--- src/rtl/div32_iter.sv ---
// Iterative radix-2 restoring divider with RISC-V DIV/DIVU/REM/REMU semantics.
// One quotient bit per cycle; start/busy/valid handshake lets the pipeline stall on it.
module div32_iter #(
    parameter int W  = 32,
    parameter int CW = 6
) (
    input  logic         clk,
    input  logic         rst_n,
    input  logic         start,
    input  logic [W-1:0] a,
    input  logic [W-1:0] b,
    input  logic         mode,
    output logic         busy,
    output logic         valid,
    output logic [W-1:0] quo,
    output logic [W-1:0] rem,
    output logic         dz
);

    typedef enum logic [1:0] {S_IDLE, S_DIV, S_FIX} state_t;
    typedef enum logic [1:0] {SP_NONE, SP_DZ, SP_OVF} special_t;

    localparam logic [W-1:0] MIN_NEG = {1'b1, {(W-1){1'b0}}};

    state_t        state;
    special_t      special;
    logic [CW-1:0] cnt;
    logic [W-1:0]  prem;     // partial remainder
    logic [W-1:0]  dvd;      // dividend shifting out, quotient shifting in
    logic [W-1:0]  dvs;
    logic [W-1:0]  a_cap;
    logic          sign_q;
    logic          sign_r;

    logic [W-1:0]  abs_a;
    logic [W-1:0]  abs_b;
    logic [W:0]    trial;
    logic          ge;

    assign abs_a = (mode && a[W-1]) ? (~a + W'(1)) : a;
    assign abs_b = (mode && b[W-1]) ? (~b + W'(1)) : b;

    // prem < dvs holds throughout, so a W+1-bit difference cannot wrap and its MSB is the borrow.
    assign trial = {prem, dvd[W-1]} - {1'b0, dvs};
    assign ge    = ~trial[W];

    // NOTE: all state uses non-blocking assignments so every register samples pre-edge values.
    always_ff @(posedge clk or negedge rst_n) begin
        if (!rst_n) begin
            // NOTE: every register, including the datapath, is reset so no X ever reaches quo/rem.
            state   <= S_IDLE;
            special <= SP_NONE;
            cnt     <= '0;
            prem    <= '0;
            dvd     <= '0;
            dvs     <= '0;
            a_cap   <= '0;
            sign_q  <= 1'b0;
            sign_r  <= 1'b0;
            busy    <= 1'b0;
            valid   <= 1'b0;
            quo     <= '0;
            rem     <= '0;
            dz      <= 1'b0;
        end else begin
            valid <= 1'b0;
            case (state)
                S_IDLE: begin
                    if (start) begin
                        a_cap  <= a;
                        dvd    <= abs_a;
                        dvs    <= abs_b;
                        prem   <= '0;
                        cnt    <= CW'(W);
                        sign_q <= mode & (a[W-1] ^ b[W-1]);
                        sign_r <= mode & a[W-1];
                        busy   <= 1'b1;
                        if (b == '0) begin
                            special <= SP_DZ;
                            state   <= S_FIX;
                        end else if (mode && a == MIN_NEG && (&b)) begin
                            special <= SP_OVF;
                            state   <= S_FIX;
                        end else begin
                            special <= SP_NONE;
                            state   <= S_DIV;
                        end
                    end
                end

                S_DIV: begin
                    prem <= ge ? trial[W-1:0] : {prem[W-2:0], dvd[W-1]};
                    dvd  <= {dvd[W-2:0], ge};
                    cnt  <= cnt - CW'(1);
                    if (cnt == CW'(1)) begin
                        state <= S_FIX;
                    end
                end

                S_FIX: begin
                    case (special)
                        SP_DZ: begin
                            quo <= '1;
                            rem <= a_cap;
                            dz  <= 1'b1;
                        end
                        SP_OVF: begin
                            quo <= a_cap;
                            rem <= '0;
                            dz  <= 1'b0;
                        end
                        default: begin
                            quo <= sign_q ? (~dvd + W'(1)) : dvd;
                            rem <= sign_r ? (~prem + W'(1)) : prem;
                            dz  <= 1'b0;
                        end
                    endcase
                    valid <= 1'b1;
                    busy  <= 1'b0;
                    state <= S_IDLE;
                end

                default: begin
                    state <= S_IDLE;
                    busy  <= 1'b0;
                end
            endcase
        end
    end

endmodule

--- config.mk ---
export PLATFORM = ihp-sg13g2
export DESIGN_NAME = div32_iter
export DESIGN_NICKNAME = d
export VERILOG_FILES = /design/src/rtl/div32_iter.sv
export SDC_FILE = /design/constraint.sdc
export NUM_CORES = 1
export LEC_CHECK = 0
export ABC_AREA = 1
export BUFFER_PORTS_ARGS = -buffer_cell sg13g2_buf_2
export CAP_MARGIN = 30
export CORE_ASPECT_RATIO = 0.5
export CORE_UTILIZATION = 45
export CTS_BUF_LIST = sg13g2_buf_8
export CTS_CLUSTER_SIZE = 5
export DETAILED_ROUTE_END_ITERATION = 12
export PLACE_DENSITY_LB_ADDON = 0.25
export SETUP_SLACK_MARGIN = 0.5
export SLEW_MARGIN = 20
export SYNTH_ARGS = -nofsm -noshare
export SYNTH_HDL_FRONTEND = slang
export SYNTH_SLANG_ARGS = --single-unit
--- constraint.sdc ---
create_clock -name clk -period 6.88 [get_ports clk]
set_clock_uncertainty 0.2 [all_clocks]
set_input_delay 0.344 -clock clk [delete_from_list [all_inputs] [get_ports clk]]
set_output_delay 0.344 -clock clk [all_outputs]
set_load 0.05 [all_outputs]
==> results of run 1 <==
==> worst max path at each step <==
| stage | from | end | slack [ns] |
|---|---|---|---|
| floorplan | prem[0]$_DFFE_PN0P_ | prem[25]$_DFFE_PN0P_ | 3.79 |
| global placement | b[0] | state[1]$_DFFE_PN0P_ | 3.19 |
| detailed placement | prem[0]$_DFFE_PN0P_ | prem[20]$_DFFE_PN0P_ | 3.07 |
| CTS | prem[0]$_DFFE_PN0P_ | prem[20]$_DFFE_PN0P_ | 3.04 |
| global route | prem[0]$_DFFE_PN0P_ | prem[20]$_DFFE_PN0P_ | 2.63 |
| finish | prem[0]$_DFFE_PN0P_ | prem[20]$_DFFE_PN0P_ | 3.03 |
==> layout make-up <==
class / count / share of cell area
Timing Repair Buffer: 271 / 0.0850
Inverter: 199 / 0.0434
Clock buffer: 58 / 0.0526
Sequential cell: 207 / 0.390
Multi-Input combinational cell: 1179 / 0.429
==> critical path, delay by kind of cell (launching register included) <==
family	cells	cell delay, ns
AOI/OAI and AO/OA	1	0.07
buffers and inverters	3	0.44
DFF	1	0.24
and+or+nand+nor	38	2.77
==> cells by family (layout without fill, tap and decap cells) <==
kind of cell / count (synthesis) / count (layout) / share of synthesized area
AO/OA/AOI/OAI: 358 / 358 / 0.150
XOR/XNOR: 66 / 66 / 0.0411
buffers and inverters: 304 / 528 / 0.0879
flip-flops: 207 / 207 / 0.435
AND/OR/NAND/NOR: 755 / 755 / 0.287
==> flip-flops by register name, summed over array words and instances (netlist names), 2 cells and up <==
| register | cells |
|---|---|
| cnt | 6 |
| special | 2 |
| rem | 32 |
| state | 2 |
| prem | 32 |
| quo | 32 |
| dvd | 32 |
| a_cap | 32 |
| dvs | 32 |
==> routing by layer <==
layer   share of wire  vias up  wire (um)
Metal4          0.027        0       1370
Metal1              -     6220          -
Metal2           0.49     5352      24400
Metal3           0.49      197      24300
Metal5              0        -          0
==> placed cells by master (no fill, tap or decap), types with 9 or more instances in the layout <==
master / instances
a21o_1: 24
a21oi_1: 154
a22oi_1: 80
buf_1: 137
buf_2: 134
buf_8: 58
dfrbpq_1: 207
inv_1: 181
inv_2: 15
nand2_1: 249
nand2_2: 38
nand2b_1: 21
nand3_1: 122
nand3b_1: 46
nand4_1: 56
nor2_1: 141
nor2_2: 37
nor2b_1: 9
nor3_1: 9
o21ai_1: 97
xnor2_1: 47
xor2_1: 19
==> through the flow <==
step	power, uW	setup WS, ns	std cells	hold slack, ns	util
floorplan	4110	3.79	1690	0.0737	-
global placement	4670	3.19	1856	0.0845	0.482
detailed placement	4690	3.07	1856	0.0878	0.482
CTS	5670	3.04	1914	0.0261	0.509
global route	6000	2.63	1914	0.0350	0.509
finish	5660	3.03	1914	0.0623	0.509
==> report_power, final <==
part / internal (uW) / switching, uW
clock network: 617 / 361
logic: 699 / 1300
registers: 2360 / 320
==> run metrics, run 1 <==
Mapped Cells 1,690; # Taps 0; critical path data arrival time 3.81 ns; Num CTS Buffers 51; layout cell share with drive strength beyond 1 0.158; ANT cells 0; routing usage on Metal4 0.000364; initial core utilization 0.457; Worst path max stage delay 0.24 ns; wirelength, routed between 50,000 and 60,000 um; Seq cells post-synth 207; Synth top cells by count nand2_1, dfrbpq_1, inv_1; Fmax 0.260 GHz; die height approximately 200 um; P&R area growth vs syn 11.4%; warning count from the yosys run 1; max_cap viols 0; Worst Tran Pin Value 0.360 ns; largest net degree at the start of global routing 9; footprint of the multi-input gates 11,100 sq um; Metal2 Use GR 0.208; final setup fails 0; # clock sinks 207; Die W approximately 360 um; number of global-route vias before repair 11,900; Setup Buffers After CTS 0; buffer levels on the longest clock path 3; Routed wire per std cell 26.1 um; ys flop type dfrbpq_1; worst min-delay path endpoint a_cap[0]$_DFFE_PN0P_; power per cell area 218 nW/um^2; CTS clk-pin slew, worst paths approximately 0.030 ns; final hold violation count 0; DP Area 24,600 sq um; Iter 0 DRT Violations 591; CP endpoint kind flip-flop; total gr overflow 0; Distinct cells, synth 32; GPL Wtd Cong 0.475; CP Launch Type flip-flop; row count 42; Seq. cell area 10,100 sq um; post-route cell area 26,000 sq um; clock period minus final worst setup slack between 3 and 4 ns; Initial DRT Pass Iterations 5; CTS tree done; Lkg Pwr about 1.7 uW; Crit path required time 6.84 ns; hpwl dp 39,900 um; period utilisation layout 0.559; core area 51,100 sq um; Min-Delay Path Class primary input to flip-flop; root buf cell buf_8; CTS resizes 0; Post-Syn Nets 1,758; RSZ-0062 raised after global routing no; hold_buf cts 0; cell with the most instances after synthesis nand2_1; top cells by area, synth dfrbpq_1, nand2_1, a21oi_1; first-pass GRT wire length 77,400 um; syn_area_per_cell 13.8 sq um; via count 11,800; setup slack, reg-to-reg 3.03 ns; r2r startpoint prem[0]$_DFFE_PN0P_; via/cell ratio 6.15; largest area contributor in the netlist dfrbpq_1; Max Transition Viols Final 0; fill count around 3,100; FF-to-FF path depth 42; outcome completed; IO Count 135; grt Metal3 use 0.165; Yosys top cell area share 0.435; hold path start a[0]; GR peak layer Metal2; Worst Path Max Fanout 8; Seq/Total Area, Yosys 0.435; worst vdd ir slightly above 5 mV; Total GRT Usage 0.0925; count of antenna-violating nets left after detailed routing 0; port bufs 134; nets slightly below 2,000; crit path max-delay cell type dfrbpq_1; # DRC 0; most used cell, CP nand2_2; Synth Cell Area 23,300 sq um; reg-to-reg endpoint prem[20]$_DFFE_PN0P_; max-fanout violation count 0; die footprint 70,000 sq um; worst skew pair latency 0.29 ns; H-tree levels 3; worst hold stages 3; initial antenna violation count 0; Slew HR 0.856; Fin Setup TNS 0 ns; Setup CP Type flip-flop to flip-flop
Power figures use the tool's default switching activity.
==> run 2: changes to the inputs <==
--- a/config.mk
+++ b/config.mk
@@ -5,7 +5,7 @@
 export SDC_FILE = /design/constraint.sdc
 export NUM_CORES = 1
 export LEC_CHECK = 0
-export ABC_AREA = 1
+export ABC_AREA = 0
 export BUFFER_PORTS_ARGS = -buffer_cell sg13g2_buf_2
 export CAP_MARGIN = 30
 export CORE_ASPECT_RATIO = 0.5
==> constraint.sdc (replaced) <==
create_clock -name clk -period 3.7 [get_ports clk]
set_clock_uncertainty 0.2 [all_clocks]
set_input_delay 0.185 -clock clk [delete_from_list [all_inputs] [get_ports clk]]
set_output_delay 0.185 -clock clk [all_outputs]
set_load 0.05 [all_outputs]
==> run 2 against run 1 <==
- synthesized cell count rose by 5.7%
- critical path depth is 28 lower
- sequential share of layout area is 3.3 points lower
- power rose by 110%
- sequential power up 94%
- largest cell class unchanged
- highest routed layer unchanged
==> run metrics, run 2 <==
Iter 0 DRT Violations 667; Num CTS Buffers 51; port bufs about 130; core area 55,900 sq um; final setup fails 0; footprint of the multi-input gates 13,100 sq um; die height 203 um; # DRC 0; fill count approximately 3,300; Post-Syn Nets 1,855; CTS tree done; Crit path required time 3.67 ns; worst hold stages 4; setup slack, reg-to-reg 0.78 ns; P&R area growth vs syn 11.6%; hpwl dp about 46,000 um; nets roughly 2,000; initial antenna violation count 0; first-pass GRT wire length 86,700 um; FF-to-FF path depth 15; CP endpoint kind flip-flop; Min-Delay Path Class primary input to flip-flop; Seq/Total Area, Yosys 0.398; H-tree levels 3; via/cell ratio 6.38; total gr overflow 0; max_cap viols 0; die footprint 75,500 sq um; syn_area_per_cell 14.2 sq um; Slew HR 0.790; Fin Setup TNS 0 ns; number of global-route vias before repair 12,800; RSZ-0062 raised after global routing yes; via count 12,500; Worst Path Max Fanout 6; Comb power frac 0.415; worst skew pair latency 0.29 ns; r2r startpoint dvs[5]$_DFFE_PN0P_; Max Transition Viols Final 0; worst min-delay path endpoint dvs[31]$_DFFE_PN0P_; CTS clk-pin slew, worst paths 0.03 ns; Clock Power Share 0.152; Yosys top cell area share 0.398; hold path start b[31]; CP Launch Type primary input; GPL Wtd Cong between 0.4 and 0.5; # clock sinks a little over 200; power per cell area 423 nW/um^2; Power, Total approximately 12,000 uW; Die W ~370 um; cell with the most instances after synthesis o21ai_1; # Taps 0; period utilisation layout 0.825; commonest non-fill, non-tap cells in the layout o21ai_1, dfrbpq_1, nand2_1; warning count from the yosys run 1; layout cell share with drive strength beyond 1 0.103; buffer levels on the longest clock path 3; initial core utilization 0.456; Total GRT Usage 0.0966; Mapped Cells about 1,800; Metal3 routed wirelength 27,000 um; Lkg Pwr 1.87 uW; clock period minus final worst setup slack 3.05 ns; share of power burned in registers 0.433; Worst Tran Pin Value 0.526 ns; root buf cell buf_8; ANT cells 0; max-fanout violation count 0; Initial DRT Pass Iterations 5; DR WL Metal4 approximately 1800 um; wirelength, routed about 57,000 um; most common cell after layout, fill and taps aside o21ai_1; Fmax 0.328 GHz; row count 44; largest area contributor in the netlist dfrbpq_1; Routed wire per std cell 29.0 um; ys flop type dfrbpq_1; worst vdd ir 24.7 mV; Metal2 WL roughly 28,000 um; IO Count about 140; Synth top cells by count o21ai_1, dfrbpq_1, buf_1; Distinct cells, synth 33; final hold violation count 0; Switch Pwr ~4300 uW; reg-to-reg endpoint prem[1]$_DFFE_PN0P_; outcome completed; Seq. cell area 10,100 sq um; Pint 7690 uW; top cells by area, synth dfrbpq_1, o21ai_1, xnor2_1; Seq cells post-synth roughly 210; sw frac 0.359; Setup CP Type primary input to flip-flop; largest net degree at the start of global routing 9; critical path data arrival time 3.02 ns; count of antenna-violating nets left after detailed routing 0; Synth Cell Area approximately 25,000 sq um
run 2: cell count changes after synthesis, sizes merged, moves of 53 or more:
cell	before	now
a21oi	155	102
buf	105	231
inv	199	81
mux2	0	53
nand2	287	173
nand3	122	39
o21ai	97	217
xnor2	47	114
run 2: stage by stage:
| stage | hold WS (ns) | cells | worst slack (ns) | util | area, sq um |
|---|---|---|---|---|---|
| final | 0.0252 | 1966 | 0.648 | 0.509 | 28400 |
| after global routing | 0.0115 | 1966 | 0.490 | 0.509 | 28400 |
| after CTS | 0.00159 | 1965 | 0.674 | 0.509 | 28400 |
| after detailed placement | 0.0757 | 1841 | 0.736 | 0.465 | 26000 |
| after global placement | 0.0715 | 1841 | 0.779 | 0.465 | 26000 |
| after floorplan | 0.0682 | 1787 | 1.17 | - | 25500 |
run 2: layer usage:
layer,track usage,part of all wire,vias to the layer above
Metal1,-,-,6478
Metal2,0.221,0.50,5772
Metal3,0.168,0.47,290
Metal4,0.00146,0.032,0
Metal5,0,0,-
run 2: how the worst max path moves through the flow:
stage | endpoint | from | cells after the start
after floorplan | dvs[30]$_DFFE_PN0P_ | b[0] | 16
after global placement | state[1]$_DFFE_PN0P_ | a[0] | 13
after detailed placement | state[1]$_DFFE_PN0P_ | a[0] | 13
after CTS | state[1]$_DFFE_PN0P_ | b[0] | 14
after global routing | state[1]$_DFFE_PN0P_ | a[0] | 14
final | state[1]$_DFFE_PN0P_ | a[0] | 14
run 2: final cells by class:
type,instances,share of cell area
repair buffers,352,0.120
multi-input cells,1268,0.460
clock buffers,58,0.0481
flip-flops and latches,207,0.357
inverters,81,0.0155
run 2: kinds of logic (layout without fill, tap and decap cells):
family,Yosys count,count (layout),synth area share
XOR/XNOR,173,173,0.0986
AO/OA/AOI/OAI,431,431,0.168
flip-flops,207,207,0.398
multiplexers,53,53,0.0378
buffers and inverters,312,491,0.0881
AND/OR/NAND/NOR,611,611,0.209
run 2: worst max-delay path: stages:
cell and delay, ns:
dlygate4sd3_1 0.36, buf_2 0.14, nor4_1 0.26, and4_1 0.26
and4_1 0.23, nand4_1 0.32, nor4_2 0.31, nand3b_1 0.23
nor3_1 0.21, and4_1 0.25, a21oi_2 0.06, nor3_2 0.10
a21oi_2 0.05, nor2_2 0.05
run 2: power by group through the flow:
stage	Combinational (uW)	Clock (uW)	Sequential, uW
2_1_floorplan	3750	0	5180
3_3_place_gp	4870	0	5200
3_5_place_dp	4900	0	5220
4_1_cts	4950	1840	5200
5_1_grt	5480	1930	5310
6_report	4990	1830	5200
run 2: repair_timing:
| action | CTS | global route |
|---|---|---|
| endpoints found under the hold margin | 97 | 0 |
| resized for setup | 0 | 0 |
| setup endpoints to repair | 0 | 5 |
| hold buffers | 66 | 0 |
| setup buffers | 0 | 1 |
==> run 3: changes to the inputs <==
--- a/config.mk
+++ b/config.mk
@@ -5,7 +5,7 @@
 export SDC_FILE = /design/constraint.sdc
 export NUM_CORES = 1
 export LEC_CHECK = 0
-export ABC_AREA = 0
+export ABC_AREA = 1
 export BUFFER_PORTS_ARGS = -buffer_cell sg13g2_buf_2
 export CAP_MARGIN = 30
 export CORE_ASPECT_RATIO = 0.5
==> constraint.sdc (replaced) <==
create_clock -name clk -period 3.03 [get_ports clk]
set_clock_uncertainty 0.2 [all_clocks]
set_input_delay 0.1515 -clock clk [delete_from_list [all_inputs] [get_ports clk]]
set_output_delay 0.1515 -clock clk [all_outputs]
set_load 0.05 [all_outputs]
==> run 3 against run 2 <==
- the run now ends with setup timing unresolved
- utilization grew 9.7 points
- register-to-register slack lost 1.5 ns
- power grew 17%
- largest power group unchanged
- count of clock-buffer cells in the layout is the same
- via count grew 12%
- non-clock buffer count grew 402
- worst setup slack lost 1.4 ns
==> run metrics, run 3 (synthesis results as in run 1) <==
Lkg Pwr approximately 1.5 uW; DP Area around 26,000 sq um; via count 14,000; FF-to-FF path depth 45; Seq. cell area 10,100 sq um; post-place setup slack -0.316 ns; Setup CP Type flip-flop to flip-flop; non-filler cells, final 2,404; P&R area growth vs syn 32.5%; core area 51,100 sq um; Worst Path Max Fanout 3; Comb power frac 0.405; nets 2,460; power per cell area 454 nW/um^2; Worst path max stage delay 0.19 ns; CP Launch Type flip-flop; outcome complete, but fails checks; most used cell, CP buf_1; reg-to-reg endpoint prem[14]$_DFFE_PN0P_; worst vdd ir 13.3 mV; ANT cells 0; Power, Total 14,000 uW; via/cell ratio approximately 5.8; share of power burned in registers 0.435; layout cell share with drive strength beyond 1 0.185; RSZ-0062 raised after global routing yes; Placed Cells just over 2,000; failing checks setup timing; most common cell after layout, fill and taps aside buf_1; Pint between 9000 and 10,000 uW; max_cap viols 0; Clock Power Share 0.160; Worst Slack Setup Final -0.737 ns; CTS clk-pin slew, worst paths about 0.030 ns; period utilisation layout 1.24; Max Transition Viols Final 0; Min-Delay Path Class primary input to flip-flop; Switch Pwr 5020 uW; footprint of the multi-input gates 11,400 sq um; port bufs roughly 130; crit path max-delay cell type dfrbpq_2; Worst Tran Pin Value 0.443 ns; buffer levels on the longest clock path 3; post-route cell area 30,900 sq um; fill count 2,737; Num CTS Buffers between 50 and 60; worst min-delay path endpoint dvs[2]$_DFFE_PN0P_; total gr overflow 0; commonest non-fill, non-tap cells in the layout buf_1, nand2_1, dfrbpq_1; CTS tree done; # clock sinks 207; die footprint between 60,000 and 70,000 sq um; final setup fails 44; Iter 0 DRT Violations 877; row count 42; initial antenna violation count 0; number of global-route vias before repair 13,300; # DRC 0; clock period minus final worst setup slack ~3.8 ns; Slew HR 0.823; critical path data arrival time 3.73 ns; largest net degree at the start of global routing 9; Total GRT Usage 0.105; hpwl dp around 42,000 um; setup slack, reg-to-reg -0.74 ns; worst skew pair latency 0.29 ns; r2r startpoint prem[0]$_DFFE_PN0P_; Initial DRT Pass Iterations 5; final hold violation count 0; wirelength, routed 59,600 um; Crit path required time 2.99 ns; Hold WS 0.0220 ns; Die W ~360 um; sw frac 0.358; CP endpoint kind flip-flop; IO Count approximately 140; worst hold stages 4; initial core utilization 0.457; Fmax 0.265 GHz; # Taps 0; GPL Wtd Cong 0.496; H-tree levels 3; max-fanout violation count 0; root buf cell buf_8; hold path start b[2]; count of antenna-violating nets left after detailed routing 0; die height just under 200 um; first-pass GRT wire length 88,200 um; Routed wire per std cell 24.8 um
[run 3: changes by cell type in the layout (fill, tap and decap cells not counted), moves of 36 or more]
cell / previous run / this run
xnor2_1: 114 / 47
o21ai_1: 217 / 97
inv_1: 81 / 166
a21oi_1: 99 / 145
nor2_2: 1 / 53
buf_1: 150 / 496
mux2_1: 53 / 0
nand2_1: 173 / 219
nand2_2: 0 / 68
nand3b_1: 10 / 46
nand3_1: 39 / 122
nor3_1: 52 / 5
buf_2: 136 / 174
xor2_1: 59 / 19
[run 3: final cells by class]
class	count	share of cell area
inverters	199	0.0387
clock inverters	7	0.00123
repair buffers	754	0.219
multi-input cells	1179	0.368
clock buffers	58	0.0442
flip-flops and latches	207	0.328
[run 3: worst max-delay path by stage]
stage / startpoint / to / slack (ns) / cells after the start
after CTS: prem[0]$_DFFE_PN0P_ / prem[5]$_DFFE_PN0P_ / -0.24 / 41
after global placement: prem[1]$_DFFE_PN0P_ / prem[31]$_DFFE_PN0P_ / -0.26 / 38
after global routing: dvd[31]$_DFFE_PN0P_ / prem[14]$_DFFE_PN0P_ / -0.95 / 45
after floorplan: prem[1]$_DFFE_PN0P_ / prem[9]$_DFFE_PN0P_ / -0.02 / 43
after detailed placement: prem[1]$_DFFE_PN0P_ / prem[9]$_DFFE_PN0P_ / -0.32 / 40
final: prem[0]$_DFFE_PN0P_ / prem[14]$_DFFE_PN0P_ / -0.74 / 45
[run 3: timing repair]
item	4_1_cts	5_1_grt
hold endpoints to repair	97	0
setup buffers	147	94
pin swaps	45	57
resized for setup	32	71
endpoints found under the setup margin	65	77
hold buffers	69	0
[run 3: critical path: cells and delay by family (launching register included)]
kind	cells	cell delay (ns)
AO/OA/AOI/OAI	1	0.04
AND/OR/NAND/NOR	17	1.26
flip-flops	1	0.19
buffers and inverters	27	1.89
[run 3: power groups by stage]
stage	Combinational, uW	Clock, uW	Sequential (uW)
CTS	5230	2250	6100
detailed placement	4900	0	6120
finish	5690	2250	6110
global route	6220	2370	6230
global placement	4830	0	6110
floorplan	3040	0	6400
[run 3: stage by stage]
| step | utilization | TNS, ns |
|---|---|---|
| 2_1_floorplan | - | -0.294 |
| 3_3_place_gp | 0.511 | -7.12 |
| 3_5_place_dp | 0.511 | -10.79 |
| 4_1_cts | 0.586 | -7.33 |
| 5_1_grt | 0.606 | -31.09 |
| 6_report | 0.606 | -19.29 |
[run 3: layer usage]
metal	global-route usage	vias up	wire [um]
Metal3	0.175	530	26700
Metal2	0.244	6255	29300
Metal1	-	7211	-
Metal5	0	-	32
Metal4	0.00540	5	3640
